**src/rtl/cpu_mem_pkg.sv**
```systemverilog
// cpu_mem_pkg: shared sizes and state encoding for program_memory (rev 1.0)
`default_nettype none

package cpu_mem_pkg;

  localparam int MEM_DEPTH = 16;
  localparam int ADDR_W    = 4;
  localparam int DATA_W    = 8;

  typedef enum logic [1:0] {
    IDLE    = 2'd0,
    LOAD    = 2'd1,
    RELEASE = 2'd2,
    RUN     = 2'd3
  } mem_state_t;

endpackage

`default_nettype wire

```
**src/rtl/program_memory_if.sv**
```systemverilog
// program_memory_if: CPU memory port, host load port and debug peek port (rev 1.0)
`default_nettype none

interface program_memory_if;
  import cpu_mem_pkg::*;

  logic              read;
  logic              write;
  logic [ADDR_W-1:0] address;
  logic [DATA_W-1:0] memoryIn;
  logic [DATA_W-1:0] memoryOut;
  logic              cpu_reset;
  logic              load_start;
  logic              load_valid;
  logic [DATA_W-1:0] load_data;
  logic              load_ready;
  logic              load_done;
  logic [ADDR_W-1:0] dbg_addr;
  logic [DATA_W-1:0] dbg_data;

  modport slave (
    input  read, write, address, memoryIn,
    input  load_start, load_valid, load_data, dbg_addr,
    output memoryOut, cpu_reset, load_ready, load_done, dbg_data
  );

  modport master (
    output read, write, address, memoryIn,
    output load_start, load_valid, load_data, dbg_addr,
    input  memoryOut, cpu_reset, load_ready, load_done, dbg_data
  );

endinterface

`default_nettype wire

```
**src/rtl/mem16x8.sv**
```systemverilog
// mem16x8: 16x8 array, one synchronous write port, two asynchronous read ports (rev 1.0)
`default_nettype none

module mem16x8
  import cpu_mem_pkg::*;
(
  input  logic              clk,
  input  logic              we_i,
  input  logic [ADDR_W-1:0] waddr_i,
  input  logic [DATA_W-1:0] wdata_i,
  input  logic [ADDR_W-1:0] raddr_a_i,
  output logic [DATA_W-1:0] rdata_a_o,
  input  logic [ADDR_W-1:0] raddr_b_i,
  output logic [DATA_W-1:0] rdata_b_o
);

  // No reset: contents must survive a reset that aborts a load.
  logic [DATA_W-1:0] mem_q [MEM_DEPTH];

  always_ff @(posedge clk) begin
    if (we_i) begin
      mem_q[waddr_i] <= wdata_i;
    end
  end

  assign rdata_a_o = mem_q[raddr_a_i];
  assign rdata_b_o = mem_q[raddr_b_i];

endmodule

`default_nettype wire

```
**src/rtl/program_memory.sv**
```systemverilog
// program_memory: CPU program/data memory with host image loader that holds the CPU in reset while loading (rev 1.0)
`default_nettype none

module program_memory
  import cpu_mem_pkg::*;
#(
  parameter int LOAD_WORDS = 16
) (
  input  logic            clk,
  input  logic            reset,
  program_memory_if.slave bus
);

  localparam logic [ADDR_W-1:0] LAST_PTR = ADDR_W'(LOAD_WORDS - 1);

  mem_state_t        state_q, state_d;
  logic [ADDR_W-1:0] wr_ptr_q, wr_ptr_d;
  logic              load_accept;
  logic              mem_we;
  logic [ADDR_W-1:0] mem_waddr;
  logic [DATA_W-1:0] mem_wdata;
  logic [DATA_W-1:0] cpu_rdata;

  assign load_accept = (state_q == LOAD) && bus.load_valid;

  always_ff @(posedge clk or negedge reset) begin
    if (!reset) begin
      state_q  <= IDLE;
      wr_ptr_q <= '0;
    end else begin
      state_q  <= state_d;
      wr_ptr_q <= wr_ptr_d;
    end
  end

  always_comb begin
    state_d  = state_q;
    wr_ptr_d = wr_ptr_q;
    case (state_q)
      IDLE, RUN: begin
        if (bus.load_start) begin
          state_d  = LOAD;
          wr_ptr_d = '0;
        end
      end
      LOAD: begin
        // Final byte leaves LOAD before the pointer could pass LAST_PTR.
        if (load_accept) begin
          if (wr_ptr_q == LAST_PTR) begin
            state_d  = RELEASE;
            wr_ptr_d = '0;
          end else begin
            wr_ptr_d = wr_ptr_q + ADDR_W'(1);
          end
        end
      end
      RELEASE: state_d = RUN;
      default: state_d = IDLE;
    endcase
  end

  always_comb begin
    mem_we    = 1'b0;
    mem_waddr = bus.address;
    mem_wdata = bus.memoryIn;
    if (state_q == LOAD) begin
      mem_we    = bus.load_valid;
      mem_waddr = wr_ptr_q;
      mem_wdata = bus.load_data;
    end else if (state_q == RUN) begin
      mem_we    = bus.write;
    end
  end

  mem16x8 u_mem (
    .clk       (clk),
    .we_i      (mem_we),
    .waddr_i   (mem_waddr),
    .wdata_i   (mem_wdata),
    .raddr_a_i (bus.address),
    .rdata_a_o (cpu_rdata),
    .raddr_b_i (bus.dbg_addr),
    .rdata_b_o (bus.dbg_data)
  );

  assign bus.memoryOut  = ((state_q == RUN) && bus.read) ? cpu_rdata : '0;
  assign bus.cpu_reset  = (state_q != RUN);
  assign bus.load_ready = (state_q == LOAD);
  assign bus.load_done  = (state_q == RELEASE);

endmodule

`default_nettype wire

```
**src/flat_wrapper.sv**
```systemverilog
// flat-port wrapper written by rule: the top's interface ports become plain ports
module program_memory_flat import cpu_mem_pkg::*;
#(
  parameter int LOAD_WORDS = 16
)
  (clk, reset, bus_read, bus_write, bus_address, bus_memoryIn, bus_load_start, bus_load_valid, bus_load_data, bus_dbg_addr, bus_memoryOut, bus_cpu_reset, bus_load_ready, bus_load_done, bus_dbg_data);
  program_memory_if bus_i ();
  input  logic clk;
  input  logic reset;
  input wire logic [$bits(bus_i.read)-1:0] bus_read;
  input wire logic [$bits(bus_i.write)-1:0] bus_write;
  input wire logic [$bits(bus_i.address)-1:0] bus_address;
  input wire logic [$bits(bus_i.memoryIn)-1:0] bus_memoryIn;
  input wire logic [$bits(bus_i.load_start)-1:0] bus_load_start;
  input wire logic [$bits(bus_i.load_valid)-1:0] bus_load_valid;
  input wire logic [$bits(bus_i.load_data)-1:0] bus_load_data;
  input wire logic [$bits(bus_i.dbg_addr)-1:0] bus_dbg_addr;
  output wire logic [$bits(bus_i.memoryOut)-1:0] bus_memoryOut;
  output wire logic [$bits(bus_i.cpu_reset)-1:0] bus_cpu_reset;
  output wire logic [$bits(bus_i.load_ready)-1:0] bus_load_ready;
  output wire logic [$bits(bus_i.load_done)-1:0] bus_load_done;
  output wire logic [$bits(bus_i.dbg_data)-1:0] bus_dbg_data;
  assign bus_i.read = bus_read;
  assign bus_i.write = bus_write;
  assign bus_i.address = bus_address;
  assign bus_i.memoryIn = bus_memoryIn;
  assign bus_i.load_start = bus_load_start;
  assign bus_i.load_valid = bus_load_valid;
  assign bus_i.load_data = bus_load_data;
  assign bus_i.dbg_addr = bus_dbg_addr;
  assign bus_memoryOut = bus_i.memoryOut;
  assign bus_cpu_reset = bus_i.cpu_reset;
  assign bus_load_ready = bus_i.load_ready;
  assign bus_load_done = bus_i.load_done;
  assign bus_dbg_data = bus_i.dbg_data;
  program_memory #(.LOAD_WORDS(LOAD_WORDS)) u_core (.clk(clk), .reset(reset), .bus(bus_i));
endmodule
```
**config.mk**
```make
export PLATFORM = asap7
export DESIGN_NAME = program_memory_flat
export DESIGN_NICKNAME = d
export VERILOG_FILES = /design/src/rtl/cpu_mem_pkg.sv /design/src/rtl/program_memory_if.sv /design/src/rtl/mem16x8.sv /design/src/rtl/program_memory.sv /design/src/flat_wrapper.sv
export SDC_FILE = /design/constraint.sdc
export NUM_CORES = 1
export LEC_CHECK = 0
export BUFFER_PORTS_ARGS = -buffer_cell BUFx2_ASAP7_75t_R
export CORE_ASPECT_RATIO = 1.5
export CORE_UTILIZATION = 55
export CORNER = WC
export CTS_BUF_LIST = BUFx16f_ASAP7_75t_R
export CTS_CLUSTER_SIZE = 8
export DETAILED_ROUTE_END_ITERATION = 12
export PLACE_DENSITY = 0.77
export SYNTH_ARGS = -nofsm -noshare
export SYNTH_HDL_FRONTEND = slang
export SYNTH_SLANG_ARGS = --single-unit
```
**constraint.sdc**
```tcl
# times in ps, capacitances in fF
create_clock -name clk -period 1037 [get_ports clk]
set_clock_uncertainty 15 [all_clocks]
set_input_delay 155.55 -clock clk [delete_from_list [all_inputs] [get_ports clk]]
set_output_delay 155.55 -clock clk [all_outputs]
set_load 1 [all_outputs]
```
**asap7_excerpts/config.mk**
```make
# From asap7/config.mk (excerpt)
# A value set with ?= is a default, which the design's own settings replace.
export DONT_USE_CELLS          = *x1p*_ASAP7* *xp*_ASAP7*
export DONT_USE_CELLS          += SDF* ICG*
export IO_PLACER_H             ?= M4
export IO_PLACER_V             ?= M5
export MIN_ROUTING_LAYER       ?= M2
export MIN_CLK_ROUTING_LAYER   ?= M4
export MAX_ROUTING_LAYER       ?= M7
```
**asap7_excerpts/tech.lef**
```lef
# From asap7/lef/asap7_tech_1x_201209.lef (excerpt)
LAYER M2
  TYPE ROUTING ;
  DIRECTION HORIZONTAL ;
  WIDTH 0.018 ;
  PITCH 0.045 0.036 ;
END M2
LAYER M3
  TYPE ROUTING ;
  DIRECTION VERTICAL ;
  PITCH 0.036 ;
  WIDTH 0.018 ;
END M3
LAYER M4
  TYPE ROUTING ;
  DIRECTION HORIZONTAL ;
  PITCH 0.048 ;
  WIDTH 0.024 ;
END M4
LAYER M5
  TYPE ROUTING ;
  DIRECTION VERTICAL ;
  PITCH 0.048 ;
  WIDTH 0.024 ;
END M5
LAYER M6
  TYPE ROUTING ;
  DIRECTION HORIZONTAL ;
  PITCH 0.064 ;
  WIDTH 0.032 ;
END M6
LAYER M7
  TYPE ROUTING ;
  DIRECTION VERTICAL ;
  PITCH 0.064 ;
  WIDTH 0.032 ;
  TYPE ROUTING ;
  DIRECTION VERTICAL ;
END M7
# From asap7/lef/asap7sc7p5t_28_R_1x_220121a.lef (excerpt)
SITE asap7sc7p5t
  CLASS CORE ;
  SIZE 0.054 BY 0.270 ;
END asap7sc7p5t
```
**asap7_excerpts/setRC.tcl**
```tcl
# From asap7/setRC.tcl (excerpt)
# kohm/um and fF/um, for estimates until the routed wires are extracted.
set_layer_rc -layer M2 -resistance 4.62311E-02 -capacitance 1.84542E-01
set_layer_rc -layer M3 -resistance 3.63251E-02 -capacitance 1.53955E-01
set_layer_rc -layer M4 -resistance 2.03083E-02 -capacitance 1.89434E-01
set_layer_rc -layer M5 -resistance 1.93005E-02 -capacitance 1.71593E-01
set_layer_rc -layer M6 -resistance 1.18619E-02 -capacitance 1.76146E-01
set_layer_rc -layer M7 -resistance 1.25311E-02 -capacitance 1.47030E-01
set_wire_rc -signal -resistance 3.23151E-02 -capacitance 1.73323E-01
set_wire_rc -clock -resistance 5.13971E-02 -capacitance 1.44549E-01
```
**asap7_excerpts/cells.lib**
```liberty
/* Parts of the Liberty data used for synthesis and timing (excerpt, values as in the source). It
   holds, for a selection of cell families, the type with the most instances after synthesis (run
   1). Some cells of the worst setup path after layout (run 1) are included. Some of that path's
   arcs have their delay table, with only the index points near the path's slews and loads. Of an
   arc's conditions, only those that set its delay on the path are kept. Units and nominal
   conditions, the same in each file, are given once. Everything else is left out. */
/* asap7/lib/NLDM/asap7sc7p5t_AO_RVT_SS_nldm_211120.lib.gz */
library (asap7sc7p5t_AO_RVT_SS_nldm_211120) {
  delay_model : table_lookup;
  capacitive_load_unit (1,ff);
  leakage_power_unit : "1pW";
  time_unit : "1ps";
  voltage_unit : "1V";
  nom_temperature : 100;
  nom_voltage : 0.63;
  operating_conditions (PVT_0P63V_100C) {
    process : 1;
    temperature : 100;
    voltage : 0.63;
  }
  cell (AO21x1_ASAP7_75t_R) {
    area : 0.08748;
    leakage_power () {
      value : 1595.57;
    }
    pin (Y) {
      direction : output;
      function : "(A1 * A2) + (B)";
    }
    pin (A1) {
      direction : input;
      capacitance : 0.514506;
    }
    pin (A2) {
      direction : input;
      capacitance : 0.528252;
    }
    pin (B) {
      direction : input;
      capacitance : 0.529141;
    }
  }
}
/* asap7/lib/NLDM/asap7sc7p5t_INVBUF_RVT_SS_nldm_220122.lib.gz */
library (asap7sc7p5t_INVBUF_RVT_SS_nldm_211120) {
  lu_table_template (delay_template_7x7_x1) {
    variable_1 : input_net_transition;
    variable_2 : total_output_net_capacitance;
  }
  cell (BUFx2_ASAP7_75t_R) {
    area : 0.0729;
    pin (Y) {
      direction : output;
      function : "A";
      timing () {
        related_pin : "A";
        timing_sense : positive_unate;
        timing_type : combinational;
        cell_fall (delay_template_7x7_x1) {
          index_1 ("20, 40");
          index_2 ("1.44, 2.88");
          values ( \
            "32.9584, 37.607", \
            "39.9892, 44.6455" \
          );
        }
      }
    }
    pin (A) {
      direction : input;
      capacitance : 0.5065;
    }
  }
  cell (INVx1_ASAP7_75t_R) {
    area : 0.04374;
    leakage_power () {
      value : 707.158;
    }
    pin (Y) {
      direction : output;
      function : "!A";
      timing () {
        related_pin : "A";
        timing_sense : negative_unate;
        timing_type : combinational;
        cell_fall (delay_template_7x7_x1) {
          index_1 ("80, 160, 320");
          index_2 ("11.52, 23.04");
          values ( \
            "89.3587, 144.255", \
            "119.795, 176.055", \
            "166.354, 236.966" \
          );
        }
      }
    }
    pin (A) {
      direction : input;
      capacitance : 0.578766;
    }
  }
}
/* asap7/lib/NLDM/asap7sc7p5t_OA_RVT_SS_nldm_211120.lib.gz */
library (asap7sc7p5t_OA_RVT_SS_nldm_211120) {
  lu_table_template (delay_template_7x7_x1) {
    variable_1 : input_net_transition;
    variable_2 : total_output_net_capacitance;
  }
  cell (OA21x2_ASAP7_75t_R) {
    area : 0.10206;
    leakage_power () {
      value : 2495.68;
    }
    pin (Y) {
      direction : output;
      function : "(A1 * B) + (A2 * B)";
    }
    pin (A1) {
      direction : input;
      capacitance : 0.513005;
    }
    pin (A2) {
      direction : input;
      capacitance : 0.542924;
    }
    pin (B) {
      direction : input;
      capacitance : 0.531608;
    }
  }
  cell (OA33x2_ASAP7_75t_R) {
    area : 0.1458;
    pin (Y) {
      direction : output;
      function : "(A1 * B1) + (A1 * B2) + (A1 * B3) + (A2 * B1) + (A2 * B2) + (A2 * B3) + (A3 * B1) + (A3 * B2) + (A3 * B3)";
      timing () {
        related_pin : "A2";
        timing_sense : positive_unate;
        timing_type : combinational;
        when : "(!A1 * !A3 * B1 * B2 * !B3)";
        cell_fall (delay_template_7x7_x1) {
          index_1 ("20, 40");
          index_2 ("1.44, 2.88");
          values ( \
            "64.801, 71.7869", \
            "69.2902, 76.2598" \
          );
        }
      }
    }
    pin (A1) {
      direction : input;
      capacitance : 0.47547;
    }
    pin (A2) {
      direction : input;
      capacitance : 0.447283;
    }
    pin (A3) {
      direction : input;
      capacitance : 0.509;
    }
    pin (B1) {
      direction : input;
      capacitance : 0.507334;
    }
    pin (B2) {
      direction : input;
      capacitance : 0.487607;
    }
    pin (B3) {
      direction : input;
      capacitance : 0.543279;
    }
  }
}
/* asap7/lib/NLDM/asap7sc7p5t_SEQ_RVT_SS_nldm_220123.lib */
library (asap7sc7p5t_SEQ_RVT_SS_nldm_220123) {
  cell (DFFHQNx1_ASAP7_75t_R) {
    area : 0.2916;
    leakage_power () {
      value : 3148.24;
    }
    pin (QN) {
      direction : output;
      function : "IQN";
    }
    pin (CLK) {
      direction : input;
      capacitance : 0.446638;
    }
    pin (D) {
      direction : input;
      capacitance : 0.524726;
    }
    ff (IQN,IQNN) {
      clocked_on : "CLK";
      next_state : "!D";
    }
  }
}
/* asap7/lib/NLDM/asap7sc7p5t_SIMPLE_RVT_SS_nldm_211120.lib.gz */
library (asap7sc7p5t_SIMPLE_RVT_SS_nldm_211120) {
  lu_table_template (delay_template_7x7_x1) {
    variable_1 : input_net_transition;
    variable_2 : total_output_net_capacitance;
  }
  cell (AND3x1_ASAP7_75t_R) {
    area : 0.08748;
    pin (Y) {
      direction : output;
      function : "(A * B * C)";
      timing () {
        related_pin : "C";
        timing_sense : positive_unate;
        timing_type : combinational;
        cell_fall (delay_template_7x7_x1) {
          index_1 ("10, 20, 40");
          index_2 ("1.44, 2.88, 5.76");
          values ( \
            "27.985, 35.3525, 49.5007", \
            "31.6213, 39.0076, 53.1707", \
            "38.1808, 45.5834, 59.8117" \
          );
        }
      }
    }
    pin (A) {
      direction : input;
      capacitance : 0.548668;
    }
    pin (B) {
      direction : input;
      capacitance : 0.511133;
    }
    pin (C) {
      direction : input;
      capacitance : 0.510343;
    }
  }
  cell (NAND2x1_ASAP7_75t_R) {
    area : 0.08748;
    leakage_power () {
      value : 1019.9;
    }
    pin (Y) {
      direction : output;
      function : "(!A) + (!B)";
    }
    pin (A) {
      direction : input;
      capacitance : 0.924899;
    }
    pin (B) {
      direction : input;
      capacitance : 0.924444;
    }
  }
}
```
Use of the excerpt's cells after synthesis (run 1)
Instances and area
  NAND2x1: count 139, area of all instances 12.160 um^2
  DFFHQNx1: count 128, area of all instances 37.325 um^2
  AO21x1: count 117, area of all instances 10.235 um^2
  OA21x2: count 105, area of all instances 10.716 um^2
  INVx1: count 96, area of all instances 4.199 um^2
  BUFx2: count 63, area of all instances 4.593 um^2
  AND3x1: count 45, area of all instances 3.937 um^2
  OA33x2: count 8, area of all instances 1.166 um^2
  other types (25): count 303, area of all instances 36.304 um^2
  all cells: count 1004, area of all instances 120.635 um^2

Worst setup path after layout (run 1), arc by arc
Loads are pin plus wire capacitance. Wire resistance can move a delay away from a plain table lookup.
Launch
  kind: in2out
  input arrival: 155.6 ps
Arc by arc
  BUFx2: arc A->Y, edges rise->rise, wire delay to the input 0.0 ps, input slew 0.1 ps, load capacitance 26.39 fF, arc delay 101.7 ps, arrival at the output 257.3 ps
  INVx1: arc A->Y, edges rise->fall, wire delay to the input 4.2 ps, input slew 204.2 ps, load capacitance 13.74 fF, arc delay 143.1 ps, arrival at the output 404.6 ps
  OA211x2: arc C->Y, edges fall->fall, wire delay to the input 1.7 ps, input slew 179.8 ps, load capacitance 0.54 fF, arc delay 109.6 ps, arrival at the output 515.9 ps
  OA33x2: arc A2->Y, edges fall->fall, wire delay to the input 0.0 ps, input slew 25.4 ps, load capacitance 0.69 fF, arc delay 62.4 ps, arrival at the output 578.3 ps
  AND3x1: arc C->Y, edges fall->fall, wire delay to the input 0.1 ps, input slew 22.7 ps, load capacitance 1.82 fF, arc delay 34.3 ps, arrival at the output 612.7 ps
  BUFx2: arc A->Y, edges fall->fall, wire delay to the input 0.4 ps, input slew 24.0 ps, load capacitance 1.29 fF, arc delay 33.8 ps, arrival at the output 647.0 ps
At the end point
  arrival: 647.1 ps
  data required time: 866.5 ps
  setup slack: 219.3 ps

==> results_dict.tcl, run 1 <==
set metrics [dict create \
    crit_type "in2out" \
    wirelength_um 2990 \
    netlist_top_cells_area "DFFHQNx1 (31%), NAND2x1 (10%), OA21x2 (8.9%)" \
    num_vias 9409 \
    outcome "finished, final reports clean" \
    avgSynthCellArea_um2 0.120 \
    grt.total_usage 0.129 \
    rows 66 \
    synth_xor_xnor_area_share 0.00266 \
    synth_compound_area_frac 0.352 \
    yosys.area_share.simple 0.216 \
    fin_nets 1030 \
    yosysTopAreaCellShare 0.309 \
    postCtsSetupRepairBufs 0 \
    cts_tree "built" \
    power_density_nw_per_um2 6070 \
    synth_cell_types 33 \
    netlist_area_um2 121 \
    clk_latency_ps 82 \
    maxCapViolations 0 \
    reg2reg_depth 5 \
    synth_seq_area_share 0.328 \
    max_stage_delay_ps 143 \
    min_period_over_period 0.789 \
    holdBufCountCts 0 \
    critPathRequiredTime_ps 866 \
    crit_fanout 34 \
    relSlewSlack 0.244 \
    synth_ff_type "DFFHQNx1" \
    finalHoldViolCount 0 \
    synthAdderAreaFrac 0 \
    drive_gt1_frac 0.365 \
    final_max_slew_viol_count 0 \
    antenna_left 0 \
    post-dp-hpwl_um 2090 \
    synth_comb_area_leader "compound AO/OA/AOI/OAI gates" \
    wl_m3_um 1610 \
    cp_common_cell "BUFx2" \
    fin_tns_setup_ps 0 \
    cts.clk_slew.worst_paths_ps 17 \
    n_fill_cell 1173 \
    grt_max_degree 49 \
    power_leakage_nw 1440 \
    layout_commonest_cell "NAND2x1" \
    post_dp_cell_area_um2 121 \
    firstDrtPassIters 6 \
    dpl.cell_count 1113 \
    num_io_pins 49 \
    cts_root_buffer "BUFx16f" \
    initial_core_util 0.562 \
    min_period_ps 818 \
    grt_remaining_overflow 0 \
    setup_viol 0 \
    antenna_cells 0 \
    critPathSlowestCell "INVx1" \
    drc 0 \
    avgViaCountPerCell 8.22 \
    multiInputGateArea_um2 68.9 \
    yosysTopAreaCell "DFFHQNx1" \
    cts_buffers 17 \
    wirelength_m2_um 948 \
    arrival_ps 647 \
    cp-start-kind "input pin" \
    design_area_um2 129 \
    grt_pass1_vias 8415 \
    hold_path.class "in2async" \
    grt_pass1_wl_um 4500 \
    wl_m4_um 322 \
    port_buffers 48 \
    syn-instance-count 1004 \
    end_kind "output port" \
    fp.coreArea_um2 215 \
    post_cts_resized 0 \
    synth-seq-cells 134 \
    ys_async_sr_fraction 0.0448 \
    ctsHtreeMaxLevel 4 \
    syn_to_final_growth_pct 7.06 \
    dieWidth_um 14.1 \
    gp_congestion 0.591 \
    max_freq_ghz 1.22 \
    rsz0062_at_grt "false" \
    yosysWarnings 1 \
    place_ws_ps 233 \
    tightest_slew_ps 242 \
    drtIter0Drc 301 \
    clock_path_buffers 2 \
    finalWorstSetupSlack_ps 219 \
    die_area_um2 284 \
    regArea_um2 39.6 \
    final_cell_mix "NAND2x1 (139), DFFHQNx1 (128), AO21x1 (117), OA21x2 (105), INVx1 (98)" \
    crit_chain "BUFx2, INVx1, OA211x2, OA33x2, AND3x1, BUFx2" \
    clock-sinks 134 \
    instances_no_fill 1145 \
    die_y_um 20.1 \
    ir_drop_mv 1.80 \
    post_drt_wl_per_cell_um 2.61 \
    rrSetupSlack_ps 335 \
]
## cell usage after synthesis, types with 5 or more instances
library cell and number:
AOI221x1 9, DFFHQNx1 128, AO32x1 11, OR3x1 11
OA211x2 77, OA21x2 105, AND3x1 45, OR4x1 14
BUFx3 17, DFFASRHQNx1 6, INVx1 96, AND2x2 62
OR2x2 11, AND4x1 6, BUFx2 63, AOI22x1 14
AOI21x1 32, OA222x2 5, AO21x1 117, NAND2x1 139
OA33x2 8
## worst paths after layout
| kind | start | to |
|---|---|---|
| worst max-delay path | bus_dbg_addr[0] | bus_dbg_data[2] |
| worst min-delay path | reset | u_core.wr_ptr_q[2] |
| worst max register to register | u_core.state_q[0] | u_core.u_mem.mem_q[8][7] |
| worst min register to register | u_core.u_mem.mem_q[6][3] | u_core.u_mem.mem_q[6][3] |
| max in group asynchronous | reset | u_core.wr_ptr_q[0] |
| min in group clk | u_core.u_mem.mem_q[6][3] | u_core.u_mem.mem_q[6][3] |
## kinds of logic (layout without fill, tap and decap cells)
| family | Yosys count | after routing |
|---|---|---|
| AOI/OAI and AO/OA | 388 | 388 |
| DFF | 134 | 134 |
| and+or+nand+nor | 293 | 293 |
| xor gates and xnor gates | 2 | 2 |
| other | 1 | 6 |
| buffers and inverters | 186 | 190 |
## cell type report
cell class,instances,share of cell area
timing repair buffer,60,0.0344
inverter,98,0.0340
tie,6,0.00203
multi-input combinational,683,0.534
sequential,134,0.307
clock inverter,10,0.00497
clock buffer,22,0.0546
tap,132,0.0298
## stage by stage
stage                     hold WS [ps]  utilization  total power, W
after global routing              51.4        0.602        0.000806
after floorplan                   68.2            -        0.000580
after global placement            70.8        0.566        0.000608
after detailed placement          71.7        0.566        0.000611
final                             54.6        0.602        0.000784
after CTS                         51.4        0.602        0.000782
## state kept, by name, indices dropped and copies added, names as in the netlist
name and cells:
u_core.u_mem.mem_q 128, u_core.wr_ptr_q 4, u_core.state_q 2
## routing by layer
layer  part of all wire  vias up  global-route usage
M3                 0.54      669               0.286
M7                    0        -                   0
M6                    0        0                   0
M5                0.033        0              0.0405
M4                 0.11       77              0.0266
M2                 0.32     5173               0.270
M1                    -     3490                   -
## where the power goes
group,internal [W],switching (W),total (W)
clock network,0.000115,0.0000563,0.000172
logic,0.000167,0.000153,0.000321
registers,0.000239,0.0000512,0.000291
total,0.000522,0.000261,0.000784
## critical path: cells and delay by family
family                 cells  cell delay (ps)
AO/OA/AOI/OAI              2              172
AND/OR/NAND/NOR            1               34
buffers and inverters      3              279
Note: power is estimated with default switching activity, not from simulation.
==> inputs of run 2 (changes only) <==
--- a/config.mk
+++ b/config.mk
@@ -12,7 +12,7 @@
 export CTS_BUF_LIST = BUFx16f_ASAP7_75t_R
 export CTS_CLUSTER_SIZE = 8
 export DETAILED_ROUTE_END_ITERATION = 12
-export PLACE_DENSITY = 0.77
+export PLACE_DENSITY = 0.8
 export SYNTH_ARGS = -nofsm -noshare
 export SYNTH_HDL_FRONTEND = slang
 export SYNTH_SLANG_ARGS = --single-unit
==> constraint.sdc (replaced) <==
# times in ps, capacitances in fF
create_clock -name clk -period 675 [get_ports clk]
set_clock_uncertainty 15 [all_clocks]
set_input_delay 101.25 -clock clk [delete_from_list [all_inputs] [get_ports clk]]
set_output_delay 101.25 -clock clk [all_outputs]
set_load 1 [all_outputs]
==> results_dict.tcl, run 2 (same netlist as run 1, synthesis figures left out) <==
set metrics [dict create \
    outcome "finished, final reports clean" \
    ir_drop_mv 2.59 \
    rrSetupSlack_ps 94 \
    post_drt_wl_per_cell_um 2.51 \
    critPathRequiredTime_ps 559 \
    dieWidth_um 14.1 \
    maxCapViolations 0 \
    relSlewSlack 0.342 \
    reg2reg_to "u_core.u_mem.mem_q[6][7]" \
    die_y_um 20.1 \
    swShare 0.338 \
    pwr-share-clk 0.218 \
    rsz0062_at_grt "false" \
    instances_no_fill 1154 \
    intPower_w 0.000799 \
    avgViaCountPerCell 8.05 \
    rr_startpoint "u_core.state_q[1]" \
    reg_top3 "u_core.u_mem.mem_q x128, u_core.wr_ptr_q x4, u_core.state_q x2" \
    initial_core_util 0.562 \
    drive_gt1_frac 0.374 \
    cts_tree "built" \
    clock_path_buffers 2 \
    largest_register "u_core.u_mem.mem_q" \
    max_freq_ghz 1.61 \
    grt.total_usage 0.126 \
    hold_path.class "in2async" \
    firstDrtPassIters 4 \
    post_dp_cell_area_um2 123 \
    grt_pass1_vias 8367 \
    finalHoldViolCount 0 \
    cp-start-kind "input pin" \
    clock-sinks 134 \
    reg2reg_depth 5 \
    regArea_um2 39.6 \
    die_area_um2 284 \
    cts_buffers 17 \
    antenna_cells 0 \
    crit_start "bus_dbg_addr[0]" \
    power_density_nw_per_um2 9260 \
    cts.clk_slew.worst_paths_ps 17 \
    post-dp-hpwl_um 2110 \
    grt_max_degree 41 \
    dpl.cell_count 1121 \
    final_max_slew_viol_count 0 \
    fp.coreArea_um2 215 \
    drc 0 \
    arrival_ps 506 \
    rows 66 \
    n_fill_cell 1112 \
    clk_latency_ps 85 \
    final_cell_mix "NAND2x1 (139), DFFHQNx1 (128), AO21x1 (117), OA21x2 (105), INVx1 (95)" \
    gp_congestion 0.603 \
    num_vias 9293 \
    cts_root_buffer "BUFx16f" \
    antenna_left 0 \
    largest_reg_flops 128 \
    end_kind "output port" \
    place_ws_ps 62.7 \
    tightest_slew_ps 210 \
    critPathCapture "bus_dbg_data[4]" \
    drtIter0Drc 257 \
    switchingPower_w 0.000409 \
    grt_remaining_overflow 0 \
    design_area_um2 130 \
    finalWorstSetupSlack_ps 52.8 \
    crit_type "in2out" \
    num_io_pins 49 \
    fin_tns_setup_ps 0 \
    setup_viol 0 \
    post_cts_resized 0 \
    pwr-share-seq 0.371 \
    final_util 0.608 \
    layout_commonest_cell "NAND2x1" \
    grt_pass1_wl_um 4400 \
    wirelength_um 2900 \
    min_period_ps 622 \
    ctsHtreeMaxLevel 4 \
    syn_to_final_growth_pct 8.17 \
    power_leakage_nw 1460 \
    port_buffers 48 \
    min_period_over_period 0.922 \
    fin_nets 1039 \
    combPwrFrac 0.410 \
    multiInputGateArea_um2 68.9 \
    crit_fanout 24 \
]
-- run 2: changes by cell type in the layout (fill, tap and decap cells not counted), moves of 2 or more --
cell and delta:
INVx6 +2, BUFx2 +3, INVx1 -3, BUFx6f +7
-- run 2: stage by stage --
| step | hold slack [ps] | power (W) |
|---|---|---|
| 6_report | 19.1 | 0.00121 |
| 5_1_grt | 15.8 | 0.00124 |
| 4_1_cts | 16.5 | 0.00120 |
| 3_5_place_dp | 72.3 | 0.000943 |
| 3_3_place_gp | 71.1 | 0.000937 |
| 2_1_floorplan | 58.0 | 0.000891 |
-- run 2: area by class of cell --
class                      count  area share
clock inverter                11     0.00883
multi-input combinational    683       0.528
tie                            6     0.00201
sequential                   134       0.303
inverter                      98      0.0336
clock buffer                  21      0.0516
tap                          132      0.0295
timing repair buffer          69      0.0429
-- run 2: how the worst min path moves through the flow --
stage | startpoint | to | slack, ps
after detailed placement | u_core.u_mem.mem_q[6][0] | u_core.u_mem.mem_q[6][0] | 72
after floorplan | reset | u_core.state_q[0] | 58
after global routing | reset | u_core.wr_ptr_q[0] | 16
after global placement | u_core.u_mem.mem_q[10][7] | u_core.u_mem.mem_q[10][7] | 71
after CTS | reset | u_core.wr_ptr_q[0] | 16
final | reset | u_core.wr_ptr_q[1] | 19
-- run 2: power by group through the flow --
stage	combinational (W)	clock (W)	sequential, W
floorplan	0.000453	0	0.000438
global placement	0.000485	0	0.000452
detailed placement	0.000490	0	0.000453
CTS	0.000492	0.000264	0.000448
global route	0.000516	0.000271	0.000454
finish	0.000496	0.000264	0.000449
-- run 2: routing by layer --
layer	track usage	wire length [um]	up-vias
M5	0.0256	48	2
M7	0	0	-
M2	0.260	913	5102
M3	0.289	1610	630
M4	0.0274	324	51
M6	0	6	0
M1	-	-	3508
-- run 2: critical path: stages --
cell	delay, ps
BUFx2	60
INVx1	107
OA211x2	104
OA33x2	63
AND3x1	33
BUFx2	33
-- run 2: what timing repair did --
action                                 in CTS  in global routing
setup buffers                               0                  0
endpoints found under the hold margin       6                  0
hold buffers                                1                  0
==> inputs of run 3 (changes only) <==
--- a/config.mk
+++ b/config.mk
@@ -9,10 +9,9 @@
 export CORE_ASPECT_RATIO = 1.5
 export CORE_UTILIZATION = 55
 export CORNER = WC
-export CTS_BUF_LIST = BUFx16f_ASAP7_75t_R
 export CTS_CLUSTER_SIZE = 8
 export DETAILED_ROUTE_END_ITERATION = 12
-export PLACE_DENSITY = 0.8
+export PLACE_DENSITY = 0.78
 export SYNTH_ARGS = -nofsm -noshare
 export SYNTH_HDL_FRONTEND = slang
 export SYNTH_SLANG_ARGS = --single-unit
==> results_dict.tcl, run 3 (same netlist as run 1, synthesis figures left out) <==
set metrics [dict create \
    layout_commonest_cell "NAND2x1" \
    reg2reg_depth 5 \
    cts_root_buffer "BUFx4" \
    rsz0062_at_grt "false" \
    clk_latency_ps 125 \
    grt.total_usage 0.128 \
    finalHoldViolCount 0 \
    maxCapViolations 0 \
    initial_core_util 0.562 \
    grt_max_degree 44 \
    fin_tns_setup_ps 0 \
    cts_buffers 17 \
    arrival_ps 514 \
    wirelength_um 2950 \
    wirelength_m2_um 953 \
    holdWs_ps 24.4 \
    critPathRequiredTime_ps 559 \
    wl_m4_um 308 \
    reg_top3 "u_core.u_mem.mem_q x128, u_core.wr_ptr_q x4, u_core.state_q x2" \
    drtIter0Drc 288 \
    dpl.cell_count 1122 \
    place_ws_ps 46.4 \
    setup_viol 0 \
    largest_reg_flops 128 \
    crit_fanout 8 \
    wl_m3_um 1570 \
    drc 0 \
    finalWorstSetupSlack_ps 45.0 \
    rows 66 \
    dr.max_layer_used "M6" \
    outcome "finished, final reports clean" \
    final_max_slew_viol_count 0 \
    min_period_over_period 0.933 \
    min_period_ps 630 \
    clock-sinks 134 \
    largest_register "u_core.u_mem.mem_q" \
    die_y_um 20.1 \
    gp_congestion 0.592 \
    avgViaCountPerCell 8.00 \
    post_drt_wl_per_cell_um 2.54 \
    firstDrtPassIters 4 \
    grt_pass1_vias 8483 \
    relSlewSlack 0.315 \
    hold_path.class "in2async" \
    num_vias 9292 \
    power_leakage_nw 1410 \
    power_density_nw_per_um2 8870 \
    die_area_um2 284 \
    max_freq_ghz 1.59 \
    antenna_left 0 \
    ctsHtreeMaxLevel 4 \
    antenna_cells 0 \
    final_cell_mix "NAND2x1 (139), DFFHQNx1 (128), AO21x1 (117), OA21x2 (105), INVx1 (95)" \
    cts_tree "built" \
    ir_drop_mv 2.15 \
    post-dp-hpwl_um 2160 \
    tightest_slew_ps 219 \
    drive_gt1_frac 0.379 \
    instances_no_fill 1162 \
    cp-start-kind "register" \
    end_kind "output port" \
    num_io_pins 49 \
    syn_to_final_growth_pct 6.33 \
    final_util 0.598 \
    post_cts_resized 0 \
    fin_nets 1047 \
    grt_remaining_overflow 0 \
    fp.coreArea_um2 215 \
    clock_path_buffers 2 \
    grt_pass1_wl_um 4460 \
    dieWidth_um 14.1 \
    rrSetupSlack_ps 87 \
    crit_type "reg2out" \
    cts.clk_slew.worst_paths_ps 22 \
    port_buffers 48 \
]
run 3: final timing paths:
path                                      startpoint                         to
max                                u_core.state_q[1]           bus_memoryOut[7]
min                                            reset         u_core.wr_ptr_q[3]
max reg2reg                        u_core.state_q[0]  u_core.u_mem.mem_q[10][7]
min reg2reg                u_core.u_mem.mem_q[14][4]  u_core.u_mem.mem_q[14][4]
max in group asynchronous                      reset          u_core.state_q[0]
min in group clk                      bus_load_start          u_core.state_q[1]
run 3: where the power goes:
| group | internal [W] | switching (W) | total [W] |
|---|---|---|---|
| clock network | 0.000118 | 0.0000739 | 0.000192 |
| registers | 0.000366 | 0.0000800 | 0.000446 |
| logic | 0.000261 | 0.000238 | 0.000500 |
run 3: timing repair:
item,in CTS,in global routing
setup buffers,1,3
endpoints found under the setup margin,1,1
hold buffers,4,0
endpoints found under the hold margin,7,0
pin swaps,0,1
run 3: layout make-up:
cell class	instances	area [um2]
Sequential cell	134	39.6
Clock inverter	5	0.365
Timing Repair Buffer	77	5.96
Tie cell	6	0.262
Fill cell	1141	86.3
Tap cell	132	3.85
Multi-Input combinational cell	683	68.9
Clock buffer	27	4.94
Inverter	98	4.39
run 3: per-stage QoR:
step                total power, W  instance area, um2
floorplan                 0.000891                 121
global placement          0.000940                 122
detailed placement        0.000944                 122
CTS                        0.00113                 128
global route               0.00117                 128
finish                     0.00114                 128
run 3: metal layers:
| layer | global-route usage | up-vias |
|---|---|---|
| M7 | 0 | - |
| M6 | 0 | 0 |
| M5 | 0.0423 | 2 |
| M4 | 0.0267 | 73 |
| M3 | 0.278 | 678 |
| M2 | 0.270 | 5015 |
| M1 | - | 3524 |
run 3: worst max-delay path, stage by stage, from the launching register on:
cell,delay (ps)
DFFASRHQNx1,97
BUFx2,60
NOR2x1,46
AND3x1,79
AO32x1,66
BUFx2,36
